--- src/rtl/servo_pwm_if.sv ---
// Servo PWM array bundle: command/enable inputs from the control path and
// frame-synchronous pulse outputs toward the servo/ESC pins.
interface servo_pwm_if #(
   parameter int N_CH = 3,
   parameter int W    = 11
);
   logic [N_CH*W-1:0] cmd_us;
   logic [N_CH-1:0]   cmd_valid;
   logic [N_CH-1:0]   ch_en;
   logic              safe_stop;
   logic [N_CH-1:0]   pwm;
   logic [N_CH*W-1:0] cur_us;
   logic              frame_start;

   modport master (
      output cmd_us, cmd_valid, ch_en, safe_stop,
      input  pwm, cur_us, frame_start
   );

   modport slave (
      input  cmd_us, cmd_valid, ch_en, safe_stop,
      output pwm, cur_us, frame_start
   );
endinterface

--- src/rtl/servo_pwm_array.sv ---
// Multi-channel servo PWM generator: shared microsecond prescaler and frame
// counter, per-channel clamped targets, per-frame slew limiting and safe-stop.
module servo_pwm_array #(
   parameter int CLK_FREQ_HZ = 100_000_000,
   parameter int N_CH        = 3,
   parameter int W           = 11,
   parameter int FRAME_US    = 20000,
   parameter int MIN_US      = 1000,
   parameter int MAX_US      = 2000,
   parameter int NEUTRAL_US  = 1500,
   parameter int SLEW_US     = 10
) (
   input logic        clk,
   input logic        rst,
   servo_pwm_if.slave bus
);

   localparam int DIV = CLK_FREQ_HZ / 1_000_000;
   localparam int PW  = (DIV > 1) ? $clog2(DIV) : 1;
   localparam int CW  = $clog2(FRAME_US);
   localparam int XW  = CW + W;
   localparam logic signed [W:0] SLEW_S = (W+1)'(SLEW_US);

   logic [PW-1:0]             pre_cnt;
   logic [CW-1:0]             us_cnt;
   logic                      us_tick;
   logic                      wrap;
   logic                      frame_start_q;
   logic [N_CH-1:0][W-1:0]    tgt;
   logic [N_CH-1:0][W-1:0]    cur;
   logic [N_CH-1:0]           en_lat;
   logic [N_CH-1:0]           pwm_q;

   function automatic logic [W-1:0] clamp_us(input logic [W-1:0] v);
      logic [W-1:0] res;
      res = v;
      if (v < W'(MIN_US))
         res = W'(MIN_US);
      else if (v > W'(MAX_US))
         res = W'(MAX_US);
      return res;
   endfunction

   // Operands are already clamped, so the W+1 bit signed difference never wraps.
   function automatic logic [W-1:0] slew_step(input logic [W-1:0] from,
                                              input logic [W-1:0] to);
      logic signed [W:0] diff;
      logic [W-1:0]      res;
      diff = $signed({1'b0, to}) - $signed({1'b0, from});
      res  = to;
      if (SLEW_US != 0) begin
         if (diff > SLEW_S)
            res = from + W'(SLEW_US);
         else if (diff < -SLEW_S)
            res = from - W'(SLEW_US);
      end
      return res;
   endfunction

   assign us_tick = (pre_cnt == PW'(DIV - 1));
   assign wrap    = us_tick && (us_cnt == CW'(FRAME_US - 1));

   // Timebase: microsecond prescaler and frame counter
   always_ff @(posedge clk or negedge rst) begin
      if (!rst) begin
         pre_cnt       <= '0;
         us_cnt        <= '0;
         frame_start_q <= 1'b0;
      end else begin
         pre_cnt       <= us_tick ? '0 : pre_cnt + PW'(1);
         if (us_tick)
            us_cnt <= wrap ? '0 : us_cnt + CW'(1);
         frame_start_q <= wrap;
      end
   end

   // Per-channel state: targets capture any time, applied width and enable move
   // only on the wrap edge, where us_cnt >= cur keeps pwm low and avoids runts.
   always_ff @(posedge clk or negedge rst) begin
      if (!rst) begin
         for (int i = 0; i < N_CH; i++) begin
            tgt[i] <= W'(NEUTRAL_US);
            cur[i] <= W'(NEUTRAL_US);
         end
         en_lat <= '0;
         pwm_q  <= '0;
      end else begin
         for (int i = 0; i < N_CH; i++) begin
            if (bus.cmd_valid[i])
               tgt[i] <= clamp_us(bus.cmd_us[i*W +: W]);
            if (wrap) begin
               cur[i]    <= slew_step(cur[i], bus.safe_stop ? W'(NEUTRAL_US) : tgt[i]);
               en_lat[i] <= bus.ch_en[i];
            end
            pwm_q[i] <= en_lat[i] && ({{W{1'b0}}, us_cnt} < XW'({{CW{1'b0}}, cur[i]}));
         end
      end
   end

   assign bus.pwm         = pwm_q;
   assign bus.cur_us      = cur;
   assign bus.frame_start = frame_start_q;

endmodule

--- src/flat_wrapper.sv ---
// flat-port wrapper written by rule: the top's interface ports become plain ports
module servo_pwm_array_flat 
#(
   parameter int CLK_FREQ_HZ = 100_000_000,
   parameter int N_CH        = 3,
   parameter int W           = 11,
   parameter int FRAME_US    = 20000,
   parameter int MIN_US      = 1000,
   parameter int MAX_US      = 2000,
   parameter int NEUTRAL_US  = 1500,
   parameter int SLEW_US     = 10
)
  (clk, rst, bus_cmd_us, bus_cmd_valid, bus_ch_en, bus_safe_stop, bus_pwm, bus_cur_us, bus_frame_start);
  servo_pwm_if #(.N_CH(N_CH), .W(W)) bus_i ();
  input logic clk;
  input logic rst;
  input wire logic [$bits(bus_i.cmd_us)-1:0] bus_cmd_us;
  input wire logic [$bits(bus_i.cmd_valid)-1:0] bus_cmd_valid;
  input wire logic [$bits(bus_i.ch_en)-1:0] bus_ch_en;
  input wire logic [$bits(bus_i.safe_stop)-1:0] bus_safe_stop;
  output wire logic [$bits(bus_i.pwm)-1:0] bus_pwm;
  output wire logic [$bits(bus_i.cur_us)-1:0] bus_cur_us;
  output wire logic [$bits(bus_i.frame_start)-1:0] bus_frame_start;
  assign bus_i.cmd_us = bus_cmd_us;
  assign bus_i.cmd_valid = bus_cmd_valid;
  assign bus_i.ch_en = bus_ch_en;
  assign bus_i.safe_stop = bus_safe_stop;
  assign bus_pwm = bus_i.pwm;
  assign bus_cur_us = bus_i.cur_us;
  assign bus_frame_start = bus_i.frame_start;
  servo_pwm_array #(.CLK_FREQ_HZ(CLK_FREQ_HZ), .N_CH(N_CH), .W(W), .FRAME_US(FRAME_US), .MIN_US(MIN_US), .MAX_US(MAX_US), .NEUTRAL_US(NEUTRAL_US), .SLEW_US(SLEW_US)) u_core (.clk(clk), .rst(rst), .bus(bus_i));
endmodule
--- config.mk ---
export PLATFORM = ihp-sg13g2
export DESIGN_NAME = servo_pwm_array_flat
export DESIGN_NICKNAME = d
export VERILOG_FILES = /design/src/rtl/servo_pwm_if.sv /design/src/rtl/servo_pwm_array.sv /design/src/flat_wrapper.sv
export SDC_FILE = /design/constraint.sdc
export NUM_CORES = 1
export LEC_CHECK = 0
export BUFFER_PORTS_ARGS = -buffer_cell sg13g2_buf_1
export CAP_MARGIN = 20
export CORE_MARGIN = 17
export CORE_UTILIZATION = 63
export CTS_CLUSTER_DIAMETER = 150
export CTS_CLUSTER_SIZE = 6
export DETAILED_ROUTE_END_ITERATION = 16
export PLACE_DENSITY = 0.82
export SYNTH_ARGS = -nofsm -noshare
export SYNTH_HDL_FRONTEND = slang
export SYNTH_SLANG_ARGS = --single-unit
export TNS_END_PERCENT = 50
--- constraint.sdc ---
create_clock -name clk -period 2.75 [get_ports clk]
set_clock_uncertainty 0.15 [all_clocks]
set_input_delay 0 -clock clk [delete_from_list [all_inputs] [get_ports clk]]
set_output_delay 0 -clock clk [all_outputs]
set_load 0.01 [all_outputs]
==> impl_table.tex, run 1 <==
\begin{tabular}{lr}
\hline
Metric & Value \\
\hline
\multicolumn{2}{l}{\textbf{Drt}} \\
\quad Metal4 WL post-DR & around 3.2 mm \\
\quad Number of vias per cell after detailed routing & 6.95 \\
\quad Routed length per instance & 25.4 um \\
\quad Wire length after detailed routing & between 30 and 40 mm \\
\quad Total number of vias & 10800 \\
\quad DR WL Metal3 & 16.4 mm \\
\quad Antenna-violating nets left & 0 \\
\quad Number of search-and-repair iterations in the first detailed-routing pass & 5 \\
\quad Violation count after the first detailed-routing iteration & 968 \\
\quad Uppermost layer routed & Metal5 \\
\quad Routed length on Metal2 & 19.8 mm \\
\quad Detailed-route DRC error count & 0 \\
\multicolumn{2}{l}{\textbf{Floorplan}} \\
\quad Area enclosed by the die boundary & $\sim$40000 um\^{}2 \\
\quad Number of I/O pins & 79 \\
\quad Inserted tap cell count & 0 \\
\quad Initial Utilization & 64.6\% \\
\quad Total core area & 26900 um\^{}2 \\
\quad Vert. Die Dim & 200 um \\
\quad DIE WIDTH & 200 um \\
\quad Row count & 43 \\
\multicolumn{2}{l}{\textbf{Worst hold path}} \\
\quad Endpoint with the worst hold slack & u\_core.tgt[32]\$\_DFFE\_PN1P\_ \\
\quad Min-delay worst type & primary input to flop \\
\quad Cell count of the worst hold path & 3 \\
\quad HP Start & bus\_cmd\_us[32] \\
\multicolumn{2}{l}{\textbf{Global route}} \\
\quad Maximum number of pins on one net before global-route repair & 17 \\
\quad First-pass GRT wire length & 63.6 mm \\
\quad Vias in the first global route & slightly above 10000 \\
\quad Total grt overflow & 0 \\
\quad Total GRT Usage & 13.2\% \\
\quad Initial antenna violation count & 0 \\
\multicolumn{2}{l}{\textbf{Final layout}} \\
\quad Synthesis-to-finish area growth & 12.5\% \\
\quad Area of the multi-input gates & 11000 um\^{}2 \\
\quad Post-route cell area & 19600 um\^{}2 \\
\quad Nets & 1599 \\
\quad Commonest cells after routing, fill and taps aside & sg13g2\_buf\_1, sg13g2\_o21ai\_1, sg13g2\_nor2\_1 \\
\quad Fillers & between 1000 and 1500 \\
\quad Number of antenna diodes & 0 \\
\quad Commonest non-fill, non-tap cell in the layout & sg13g2\_buf\_1 \\
\quad Count of placed standard cells in the final layout, fillers left out & between 1500 and 2000 \\
\quad Proportion of layout cells with a drive suffix above 1 & 4.88\% \\
\quad Area used by sequential logic in the layout & 4660 um\^{}2 \\
\multicolumn{2}{l}{\textbf{Worst setup path}} \\
\quad Worst-case register-to-register setup slack & between 0.15 and 0.2 ns \\
\quad Capture point of the worst reg-to-reg path & u\_core.bus.cur\_us[17]\$\_DFFE\_PN1P\_ \\
\quad Category of the worst setup path launch point & flop \\
\quad Largest incremental delay on the critical path & 0.25 ns \\
\quad Reg2reg path depth & 14 \\
\quad Worst setup path class & flop to flop \\
\quad Sort of element at the end of the critical path & flop \\
\quad Chain of cells forming the critical path & buf\_1 > o21ai\_1 > a221oi\_1 > buf\_1 > nand2\_1 > a221oi\_1 > xnor2\_1 > or4\_1 > nor3\_2 > a21oi\_2 > or2\_1 > buf\_1 > o21ai\_1 > a221oi\_1 \\
\quad Data arrival time of the worst path & 2.58 ns \\
\quad Levels on crit path & 14 \\
\quad Biggest fanout along the worst timing path & 7 \\
\quad Library cell contributing the largest single delay on the critical path & sg13g2\_or4\_1 \\
\quad Cell family contributing the most delay on the critical path & compound AO/OA/AOI/OAI gates \\
\quad Worst endpoint required time & 2.75 ns \\
\quad Buffers and inverters on the worst path & 3 \\
\quad Beginning of the worst register-to-register path & u\_core.bus.cur\_us[12]\$\_DFFE\_PN0P\_ \\
\multicolumn{2}{l}{\textbf{Clocking}} \\
\quad Number of CTS-inserted buffers & 17 \\
\quad Largest buffer count on any clock path & 2 \\
\quad Clock tree from TritonCTS & built \\
\quad Clk root buf & sg13g2\_buf\_8 \\
\quad Worst skew pair latency & 0.31 ns \\
\quad Clock transition time at the flip-flop clock pins of the worst setup and hold paths & approximately 0.030 ns \\
\quad Number of clock sinks seen by CTS & 95 \\
\quad H-tree lvl count & 4 \\
\multicolumn{2}{l}{\textbf{Power}} \\
\quad Largest voltage drop on the vdd net & about 0.0063 V \\
\quad Static leakage & 571 nW \\
\quad Pwr/cell area & $\sim$190 nW/um\^{}2 \\
\quad Final Power & $\sim$3.8 mW \\
\multicolumn{2}{l}{\textbf{Placement}} \\
\quad Placer congestion estimate & $\sim$0.49 \\
\quad Sum of net half-perimeters after detailed placement & 29.4 mm \\
\quad Pre-CTS WS & 0.134 ns \\
\quad Buffers added on ports & 78 \\
\quad Standard cell area after detailed placement & about 18000 um\^{}2 \\
\quad Number of placed cells counting well taps & 1467 \\
\multicolumn{2}{l}{\textbf{Synthesis}} \\
\quad Most instantiated flip-flop cell in the synthesis netlist & sg13g2\_dfrbpq\_1 \\
\quad Sequential area share after synthesis & 26.8\% \\
\quad Number of nets produced by synthesis & 1415 \\
\quad Synthesis warning total & 1 \\
\quad Synthesis-stage register bit count & 95 \\
\quad Count of distinct cell types in the synthesized netlist & 41 \\
\quad Mapped Avg Cell Area & 12.7 um\^{}2 \\
\quad Netlist area before placement & between 15000 and 20000 um\^{}2 \\
\quad Number of standard cells after synthesis & between 1000 and 1500 \\
\multicolumn{2}{l}{\textbf{STA}} \\
\quad Hold\_ws & 0.0534 ns \\
\quad Slew headroom & 85.1\% \\
\quad Final Setup Violations & 0 \\
\quad Crit path time final & between 2 and 3 ns \\
\quad Fraction of the cycle the final worst path needs & between 90\% and 100\% \\
\quad Pins over their fanout limit & 1 \\
\quad Fin worst setup slack & 0.176 ns \\
\quad Count of endpoints failing hold in the final timing report & 0 \\
\quad Max Transition Viols Final & 0 \\
\quad Achievable frequency & 389 MHz \\
\quad Actual slew at the worst max-slew pin & 0.374 ns \\
\multicolumn{2}{l}{\textbf{Flow run}} \\
\quad Max Cap Viol & 0 \\
\multicolumn{2}{l}{\textbf{Outcome}} \\
\quad Status & finished with violations \\
\quad Violations in the final reports & fanout limit \\
\hline
\end{tabular}
-- sequential cells by signal (all words and copies together) (netlist names) --
name                    cells
u_core.bus.cur_us          33
u_core.tgt                 33
u_core.us_cnt              15
u_core.pre_cnt              7
u_core.bus.pwm              3
u_core.en_lat               3
u_core.bus.frame_start      1
-- where the power goes --
group / internal [mW] / switching [mW]
clock: 0.872 / 0.442
combinational: 0.250 / 0.301
sequential: 1.87 / 0.0324
total: 2.99 / 0.776
-- how the worst max path moves through the flow --
| stage | startpoint | slack (ns) | end |
|---|---|---|---|
| after floorplan | u_core.bus.cur_us[11]$_DFFE_PN0P_ | 0.40 | u_core.bus.cur_us[11]$_DFFE_PN0P_ |
| after global placement | bus_safe_stop | 0.21 | u_core.bus.cur_us[3]$_DFFE_PN1P_ |
| after detailed placement | bus_safe_stop | 0.13 | u_core.bus.cur_us[17]$_DFFE_PN1P_ |
| after CTS | bus_safe_stop | 0.09 | u_core.bus.cur_us[17]$_DFFE_PN1P_ |
| after global routing | u_core.bus.cur_us[23]$_DFFE_PN0P_ | -0.006 | u_core.bus.cur_us[30]$_DFFE_PN1P_ |
| final | u_core.bus.cur_us[12]$_DFFE_PN0P_ | 0.18 | u_core.bus.cur_us[17]$_DFFE_PN1P_ |
-- routing by layer --
metal | vias up | global-route usage (%)
Metal4 | 10 | 0.356
Metal1 | 5272 | -
Metal3 | 563 | 19.2
Metal2 | 4973 | 35.0
Metal5 | - | 0
-- final cells by class --
cell class | count | share of cell area, %
multi-input cells | 1079 | 56.1
flip-flops and latches | 95 | 23.8
repair buffers | 291 | 14.3
clock buffers | 17 | 3.83
inverters | 73 | 2.05
clock inverters | 1 | 0.0278
-- timing repair --
item | in CTS | in global routing
resized for setup | 0 | 8
setup buffers | 0 | 8
endpoints found under the hold margin | 39 | 0
hold buffers | 64 | 0
endpoints found under the setup margin | 0 | 30
-- worst reg2reg max path: cells and delay by family, from the launching register on --
family,cells,stage delay (ns)
AOI/OAI and AO/OA,6,0.86
xor gates and xnor gates,1,0.16
and+or+nand+nor,4,0.60
DFF,1,0.23
buffers and inverters,3,0.41
-- through the flow --
step / util [%] / setup TNS [ns]
6_report: 72.7 / 0
5_1_grt: 72.7 / -0.00632
4_1_cts: 72.3 / 0
3_5_place_dp: 65.7 / 0
3_3_place_gp: 65.7 / 0
2_1_floorplan: - / 0
-- synth_stat cells, types with 17 or more instances --
cell type,n,area [um^2]
sg13g2_and2_1,33,299
sg13g2_nand3_1,58,526
sg13g2_mux2_1,21,381
sg13g2_nand2_1,88,639
sg13g2_nor3_1,47,426
sg13g2_a21o_1,39,495
sg13g2_nand4_1,24,261
sg13g2_buf_4,18,261
sg13g2_inv_1,71,386
sg13g2_nor2b_1,40,363
sg13g2_a22oi_1,34,369
sg13g2_buf_1,67,486
sg13g2_a221oi_1,48,697
sg13g2_a21oi_1,110,998
sg13g2_dfrbpq_1,95,4650
sg13g2_xnor2_1,42,610
sg13g2_or3_1,17,216
sg13g2_o21ai_1,158,1430
sg13g2_nand2b_1,53,481
sg13g2_buf_2,25,227
sg13g2_or2_1,20,181
sg13g2_and3_1,20,254
sg13g2_nor2_1,128,929
-- cells by family after synthesis --
group	share of synthesized area, %
simple gates	32.2
compound gates	23.7
buf+inv	10.3
flops	26.8
xor+xnor	4.51
mux	2.52
(Power assumes the default switching activity.)
==> inputs of run 2 (changes only) <==
CORE_UTILIZATION = 65   (was 63)
GPL_ROUTABILITY_DRIVEN = 0   (was not set)
PLACE_DENSITY = 0.85   (was 0.82)
RECOVER_POWER = 50   (was not set)
clock period = 3.2 ns   (was 2.75 ns; I/O delays follow)
==> impl_table.tex, run 2 (synthesis results as in run 1) <==
\begin{tabular}{lr}
\hline
Metric & Value \\
\hline
\multicolumn{2}{l}{\textbf{Drt}} \\
\quad Antenna-violating nets left & 0 (unchanged) \\
\quad Violation count after the first detailed-routing iteration & 834 (-14\%) \\
\quad Total number of vias & 10600 (-2.1\%) \\
\quad Detailed-route DRC error count & 0 (unchanged) \\
\quad Wire length after detailed routing & 38.6 mm (-2.3\%) \\
\quad Number of search-and-repair iterations in the first detailed-routing pass & 5 (unchanged) \\
\quad Number of vias per cell after detailed routing & 6.95 (about the same) \\
\quad Routed length per instance & 25.3 um (-0.28\%) \\
\multicolumn{2}{l}{\textbf{Floorplan}} \\
\quad Initial Utilization & 67.1\% (+2.5 points) \\
\quad Area enclosed by the die boundary & 39000 um\^{}2 (-2.6\%) \\
\quad Row count & 42 (-2.3\%) \\
\quad Total core area & 25900 um\^{}2 (-3.7\%) \\
\quad Vert. Die Dim & 198 um (-1.3\%) \\
\quad DIE WIDTH & 198 um (-1.3\%) \\
\quad Inserted tap cell count & 0 (unchanged) \\
\quad Number of I/O pins & 79 (unchanged) \\
\multicolumn{2}{l}{\textbf{STA}} \\
\quad Hold\_ws & 0.0281 ns (-0.0252 ns) \\
\quad Sum of negative setup slack & 0 ns (unchanged) \\
\quad Fraction of the cycle the final worst path needs & 94.6\% (+1.0 points) \\
\quad Final Setup Violations & 0 (unchanged) \\
\quad Achievable frequency & 330 MHz (-15\%) \\
\quad Count of endpoints failing hold in the final timing report & 0 (unchanged) \\
\quad Slew headroom & 81.4\% (-3.7 points) \\
\quad Crit path time final & 3.03 ns (+0.454 ns) \\
\quad Setup repair after global routing missed its margin & yes \\
\quad Pins over their fanout limit & 1 (unchanged) \\
\quad Fin worst setup slack & 0.172 ns (-0.00405 ns) \\
\quad Max Transition Viols Final & 0 (unchanged) \\
\quad Actual slew at the worst max-slew pin & 0.466 ns (+0.0922 ns) \\
\multicolumn{2}{l}{\textbf{Placement}} \\
\quad Buffers added on ports & 78 (unchanged) \\
\quad Sum of net half-perimeters after detailed placement & 29.0 mm (-1.6\%) \\
\quad Number of placed cells counting well taps & 1439 (-1.9\%) \\
\quad Standard cell area after detailed placement & 17400 um\^{}2 (-1.5\%) \\
\quad Pre-CTS WS & 0.259 ns (+0.125 ns) \\
\multicolumn{2}{l}{\textbf{Clocking}} \\
\quad Clk root buf & sg13g2\_buf\_8 \\
\quad Clock transition time at the flip-flop clock pins of the worst setup and hold paths & 0.03 ns (about the same) \\
\quad Worst skew pair latency & 0.30 ns (about the same) \\
\quad Clock tree from TritonCTS & built \\
\quad Number of CTS-inserted buffers & 17 (unchanged) \\
\quad Largest buffer count on any clock path & 2 (unchanged) \\
\quad Number of clock sinks seen by CTS & 95 (unchanged) \\
\quad H-tree lvl count & 4 (unchanged) \\
\multicolumn{2}{l}{\textbf{Outcome}} \\
\quad Violations in the final reports & fanout limit \\
\quad Status & finished with violations \\
\multicolumn{2}{l}{\textbf{Worst hold path}} \\
\quad Cell count of the worst hold path & 4 (+1) \\
\quad Min-delay worst type & primary input to flop \\
\quad HP Start & bus\_safe\_stop \\
\quad Endpoint with the worst hold slack & u\_core.bus.cur\_us[24]\$\_DFFE\_PN1P\_ \\
\multicolumn{2}{l}{\textbf{Worst setup path}} \\
\quad Category of the worst setup path launch point & flop \\
\quad Biggest fanout along the worst timing path & 8 (+1) \\
\quad Reg2reg path depth & 13 (-1) \\
\quad Capture point of the worst reg-to-reg path & u\_core.bus.cur\_us[11]\$\_DFFE\_PN0P\_ \\
\quad Beginning of the worst register-to-register path & u\_core.bus.cur\_us[12]\$\_DFFE\_PN0P\_ \\
\quad Data arrival time of the worst path & 3.06 ns (+0.48 ns) \\
\quad Worst endpoint required time & 3.23 ns (+0.48 ns) \\
\quad Sort of element at the end of the critical path & flop \\
\quad Worst setup path class & flop to flop \\
\quad Worst-case register-to-register setup slack & 0.17 ns (about the same) \\
\multicolumn{2}{l}{\textbf{Global route}} \\
\quad Total GRT Usage & 13.1\% (-0.11 points) \\
\quad Maximum number of pins on one net before global-route repair & 17 (unchanged) \\
\quad First-pass GRT wire length & 62.3 mm (-1.9\%) \\
\quad Initial antenna violation count & 0 (unchanged) \\
\quad Total grt overflow & 0 (unchanged) \\
\quad Vias in the first global route & 9900 (-1.6\%) \\
\multicolumn{2}{l}{\textbf{Power}} \\
\quad Final Power & 3.21 mW (-15\%) \\
\quad Largest voltage drop on the vdd net & 0.00286 V (-55\%) \\
\quad Pwr/cell area & 167 nW/um\^{}2 (-13\%) \\
\quad Static leakage & 534 nW (-6.6\%) \\
\multicolumn{2}{l}{\textbf{Final layout}} \\
\quad Count of placed standard cells in the final layout, fillers left out & 1525 (-2.0\%) \\
\quad Final core occ & 74.3\% (+1.5 points) \\
\quad Proportion of layout cells with a drive suffix above 1 & 3.87\% (-1.0 points) \\
\quad Commonest cells after routing, fill and taps aside & sg13g2\_buf\_1, sg13g2\_o21ai\_1, sg13g2\_nor2\_1 \\
\quad Nets & 1568 (-1.9\%) \\
\quad Post-route cell area & 19200 um\^{}2 (-1.7\%) \\
\quad Synthesis-to-finish area growth & 10.6\% \\
\quad Commonest non-fill, non-tap cell in the layout & sg13g2\_buf\_1 \\
\quad Number of antenna diodes & 0 (unchanged) \\
\multicolumn{2}{l}{\textbf{Flow run}} \\
\quad Max Cap Viol & 0 (unchanged) \\
\hline
\end{tabular}
==> run 2: timing repair <==
action	4_1_cts	5_1_grt
hold buffers	64	0
setup buffers	0	4
endpoints found under the setup margin	0	4
resized for setup	0	1
endpoints found under the hold margin	39	0
==> run 2: layout make-up <==
cell class	instances	area [um^2]
multi-input cells	1079	11000
fillers	1214	6670
flip-flops and latches	95	4650
repair buffers	260	2480
clock buffers	17	749
inverters	73	401
clock inverters	1	5.44
==> run 2: worst max path at each step <==
stage                                      startpoint                                 to  depth (start not counted)  slack, ns
floorplan           u_core.bus.cur_us[11]$_DFFE_PN0P_  u_core.bus.cur_us[11]$_DFFE_PN0P_                         16       0.85
finish              u_core.bus.cur_us[12]$_DFFE_PN0P_  u_core.bus.cur_us[11]$_DFFE_PN0P_                         13       0.17
CTS                 u_core.bus.cur_us[12]$_DFFE_PN0P_  u_core.bus.cur_us[11]$_DFFE_PN0P_                         13       0.29
detailed placement                      bus_safe_stop   u_core.bus.cur_us[8]$_DFFE_PN1P_                         17       0.26
global placement                        bus_safe_stop   u_core.bus.cur_us[8]$_DFFE_PN1P_                         17       0.40
global route        u_core.bus.cur_us[22]$_DFFE_PN0P_  u_core.bus.cur_us[29]$_DFFE_PN1P_                         14     -0.005
==> run 2: report_power, final <==
part           switching [mW]  internal, mW
Sequential             0.0278          1.60
Clock                   0.372         0.749
Combinational           0.255         0.204
Total                   0.655          2.56
==> run 2: critical path, cell delays in order, from the launching register on <==
cell             delay, ns
sg13g2_dfrbpq_1       0.25
sg13g2_buf_2          0.16
sg13g2_nor2b_2        0.15
sg13g2_a21o_1         0.16
sg13g2_nand3_1        0.34
sg13g2_and4_1         0.20
sg13g2_or4_1          0.21
sg13g2_and3_1         0.10
sg13g2_a221oi_1       0.21
sg13g2_and4_1         0.24
sg13g2_a21oi_2        0.15
sg13g2_or2_1          0.24
sg13g2_nor2_2         0.17
sg13g2_mux2_1         0.19
==> run 2: per-layer routing <==
layer	GRT usage, %	routed length [um]
Metal4	0.373	2870
Metal3	19.6	16300
Metal2	34.0	19300
Metal5	0	124
==> inputs of run 3 (changes only) <==
CORE_MARGIN = 22   (was 17)
REMOVE_ABC_BUFFERS = 1   (was not set)
==> impl_table.tex, run 3 (synthesis results as in run 1) <==
\begin{tabular}{lr}
\hline
Metric & Value \\
\hline
\multicolumn{2}{l}{\textbf{Placement}} \\
\quad Sum of net half-perimeters after detailed placement & 29.7 mm (+2.7\%) \\
\quad Pre-CTS WS & 0.242 ns (-0.0171 ns) \\
\quad Standard cell area after detailed placement & 17400 um\^{}2 (-0.14\%) \\
\quad Buffers added on ports & 78 (unchanged) \\
\multicolumn{2}{l}{\textbf{STA}} \\
\quad Setup repair after global routing missed its margin & no \\
\quad Fraction of the cycle the final worst path needs & 92.7\% (-1.9 points) \\
\quad Achievable frequency & 337 MHz (+2.1\%) \\
\quad Pins over their fanout limit & 1 (unchanged) \\
\quad Sum of negative setup slack & 0 ns (unchanged) \\
\quad Slew headroom & 85.6\% (+4.2 points) \\
\quad Actual slew at the worst max-slew pin & 0.361 ns (-0.105 ns) \\
\quad Final Setup Violations & 0 (unchanged) \\
\quad Count of endpoints failing hold in the final timing report & 0 (unchanged) \\
\quad Crit path time final & 2.97 ns (-0.0609 ns) \\
\quad Fin worst setup slack & 0.233 ns (+0.0609 ns) \\
\quad Max Transition Viols Final & 0 (unchanged) \\
\multicolumn{2}{l}{\textbf{Worst setup path}} \\
\quad Reg2reg path depth & 13 (unchanged) \\
\quad Sort of element at the end of the critical path & flop \\
\quad Worst-case register-to-register setup slack & 0.23 ns (+0.06 ns) \\
\quad Category of the worst setup path launch point & flop \\
\quad Biggest fanout along the worst timing path & 8 (unchanged) \\
\quad Data arrival time of the worst path & 2.99 ns (-0.07 ns) \\
\quad Worst setup path class & flop to flop \\
\quad Worst endpoint required time & 3.22 ns (about the same) \\
\multicolumn{2}{l}{\textbf{Floorplan}} \\
\quad Row count & 43 (+2.4\%) \\
\quad Initial Utilization & 65.6\% (-1.6 points) \\
\quad Number of I/O pins & 79 (unchanged) \\
\quad Area enclosed by the die boundary & 43100 um\^{}2 (+10\%) \\
\quad Inserted tap cell count & 0 (unchanged) \\
\quad Vert. Die Dim & 208 um (+5.1\%) \\
\quad Total core area & 26500 um\^{}2 (+2.4\%) \\
\quad DIE WIDTH & 208 um (+5.1\%) \\
\multicolumn{2}{l}{\textbf{Flow run}} \\
\quad Max Cap Viol & 0 (unchanged) \\
\multicolumn{2}{l}{\textbf{Global route}} \\
\quad First-pass GRT wire length & 63.3 mm (+1.5\%) \\
\quad Total GRT Usage & 12.3\% (-0.82 points) \\
\quad Maximum number of pins on one net before global-route repair & 17 (unchanged) \\
\quad Total grt overflow & 0 (unchanged) \\
\quad Initial antenna violation count & 0 (unchanged) \\
\quad Vias in the first global route & 9931 (+0.31\%) \\
\multicolumn{2}{l}{\textbf{Final layout}} \\
\quad Synthesis-to-finish area growth & 10.6\% (about the same) \\
\quad Post-route cell area & 19200 um\^{}2 (about the same) \\
\quad Nets & 1566 (-0.13\%) \\
\quad Area used by sequential logic in the layout & 4650 um\^{}2 (unchanged) \\
\quad Proportion of layout cells with a drive suffix above 1 & 3.74\% (-0.13 points) \\
\quad Area of the multi-input gates & 11000 um\^{}2 (unchanged) \\
\quad Number of antenna diodes & 0 (unchanged) \\
\quad Commonest non-fill, non-tap cell in the layout & sg13g2\_buf\_1 \\
\quad Fillers & 1256 (+3.5\%) \\
\quad Commonest cells after routing, fill and taps aside & sg13g2\_buf\_1, sg13g2\_o21ai\_1, sg13g2\_nor2\_1 \\
\multicolumn{2}{l}{\textbf{Clocking}} \\
\quad Worst skew pair latency & 0.30 ns (about the same) \\
\quad H-tree lvl count & 4 (unchanged) \\
\quad Number of CTS-inserted buffers & 17 (unchanged) \\
\quad Clock tree from TritonCTS & built \\
\quad Largest buffer count on any clock path & 2 (unchanged) \\
\quad Number of clock sinks seen by CTS & 95 (unchanged) \\
\quad Clock transition time at the flip-flop clock pins of the worst setup and hold paths & 0.03 ns (about the same) \\
\quad Clk root buf & sg13g2\_buf\_8 \\
\multicolumn{2}{l}{\textbf{Drt}} \\
\quad Metal4 WL post-DR & 3.44 mm (+20\%) \\
\quad Wire length after detailed routing & 39.8 mm (+3.3\%) \\
\quad Routed length per instance & 26.2 um (+3.4\%) \\
\quad Number of search-and-repair iterations in the first detailed-routing pass & 5 (unchanged) \\
\quad Detailed-route DRC error count & 0 (unchanged) \\
\quad Routed length on Metal2 & 20.0 mm (+3.5\%) \\
\quad Violation count after the first detailed-routing iteration & 874 (+4.8\%) \\
\quad Total number of vias & 10800 (+1.7\%) \\
\quad Number of vias per cell after detailed routing & 7.08 (+1.9\%) \\
\quad Antenna-violating nets left & 0 (unchanged) \\
\quad DR WL Metal3 & 16.3 mm (+0.38\%) \\
\multicolumn{2}{l}{\textbf{Power}} \\
\quad Power share of the clock group & 34.8\% (about the same) \\
\quad Static leakage & 573 nW (+7.3\%) \\
\quad Sequential group share of total power & 50.8\% (about the same) \\
\quad Pwr/cell area & 167 nW/um\^{}2 (about the same) \\
\quad Net switching share of the total power & 20.4\% (about the same) \\
\quad Pint & 2.56 mW (about the same) \\
\quad Largest voltage drop on the vdd net & 0.00237 V (-17\%) \\
\quad Total net switching power & 0.655 mW (about the same) \\
\quad Power share of the combinational group & 14.4\% (about the same) \\
\multicolumn{2}{l}{\textbf{Outcome}} \\
\quad Violations in the final reports & fanout limit \\
\quad Status & finished with violations \\
\multicolumn{2}{l}{\textbf{Worst hold path}} \\
\quad Cell count of the worst hold path & 4 (unchanged) \\
\quad Min-delay worst type & primary input to flop \\
\hline
\end{tabular}
## run 3: changes by cell type in the layout (fill, tap and decap cells not counted), sizes merged
cell         before  now
dlygate4sd3      64   65
buf             213  210
## run 3: area by class of cell
class | instances | share of cell area, %
multi-input cells | 1079 | 56.9
flip-flops and latches | 95 | 24.2
repair buffers | 258 | 12.9
clock buffers | 17 | 3.90
inverters | 73 | 2.08
clock inverters | 1 | 0.0283
## run 3: power groups by stage
stage | Combinational, mW | Clock, mW | Sequential [mW]
final | 0.463 | 1.12 | 1.63
after global routing | 0.503 | 1.17 | 1.64
after CTS | 0.447 | 1.13 | 1.63
after detailed placement | 0.390 | 0 | 1.65
after global placement | 0.378 | 0 | 1.65
after floorplan | 0.260 | 0 | 1.64
## run 3: final timing paths
| path | startpoint | end |
|---|---|---|
| hold / removal | bus_cmd_valid[2] | u_core.tgt[31]$_DFFE_PN0P_ |
| setup reg to reg | u_core.bus.cur_us[22]$_DFFE_PN0P_ | u_core.bus.cur_us[30]$_DFFE_PN1P_ |
| max in group asynchronous | rst | u_core.tgt[12]$_DFFE_PN0P_ |
| min in group asynchronous | rst | u_core.tgt[2]$_DFFE_PN1P_ |
| hold reg to reg | u_core.pre_cnt[0]$_DFF_PN0_ | u_core.pre_cnt[0]$_DFF_PN0_ |
| setup / recovery | u_core.bus.cur_us[22]$_DFFE_PN0P_ | u_core.bus.cur_us[30]$_DFFE_PN1P_ |
## run 3: critical path, cell delays in order, from the launching register on
cell and delay (ns):
sg13g2_dfrbpq_1 0.28, sg13g2_nor2b_2 0.24, sg13g2_a21oi_2 0.12, sg13g2_a22oi_1 0.27, sg13g2_mux2_1 0.24, sg13g2_nor4_1 0.25, sg13g2_xnor2_1 0.14, sg13g2_a21o_1 0.13
sg13g2_nor4_2 0.23, sg13g2_a21oi_2 0.21, sg13g2_buf_1 0.17, sg13g2_a221oi_1 0.20, sg13g2_nand4_1 0.15, sg13g2_o21ai_1 0.05
## run 3: per-layer routing
layer	GRT usage [%]	vias up	part of all wire, %
Metal5	0	-	0.15
Metal4	0.887	9	8.6
Metal3	17.6	610	41
Metal2	32.5	4962	50
Metal1	-	5198	-
## run 3: through the flow
step	utilization (%)	power (mW)	instances	hold WS, ns
floorplan	-	1.90	1247	-0.0811
global placement	65.5	2.02	1437	-0.0152
detailed placement	65.5	2.04	1437	-0.00965
CTS	72.4	3.21	1520	0.00898
global route	72.5	3.31	1523	0.0437
finish	72.5	3.21	1523	0.0261
## run 3: what timing repair did
item	CTS	global route
setup buffers	0	3
hold endpoints to repair	38	0
resized for setup	0	1
hold buffers	65	0
endpoints found under the setup margin	0	2
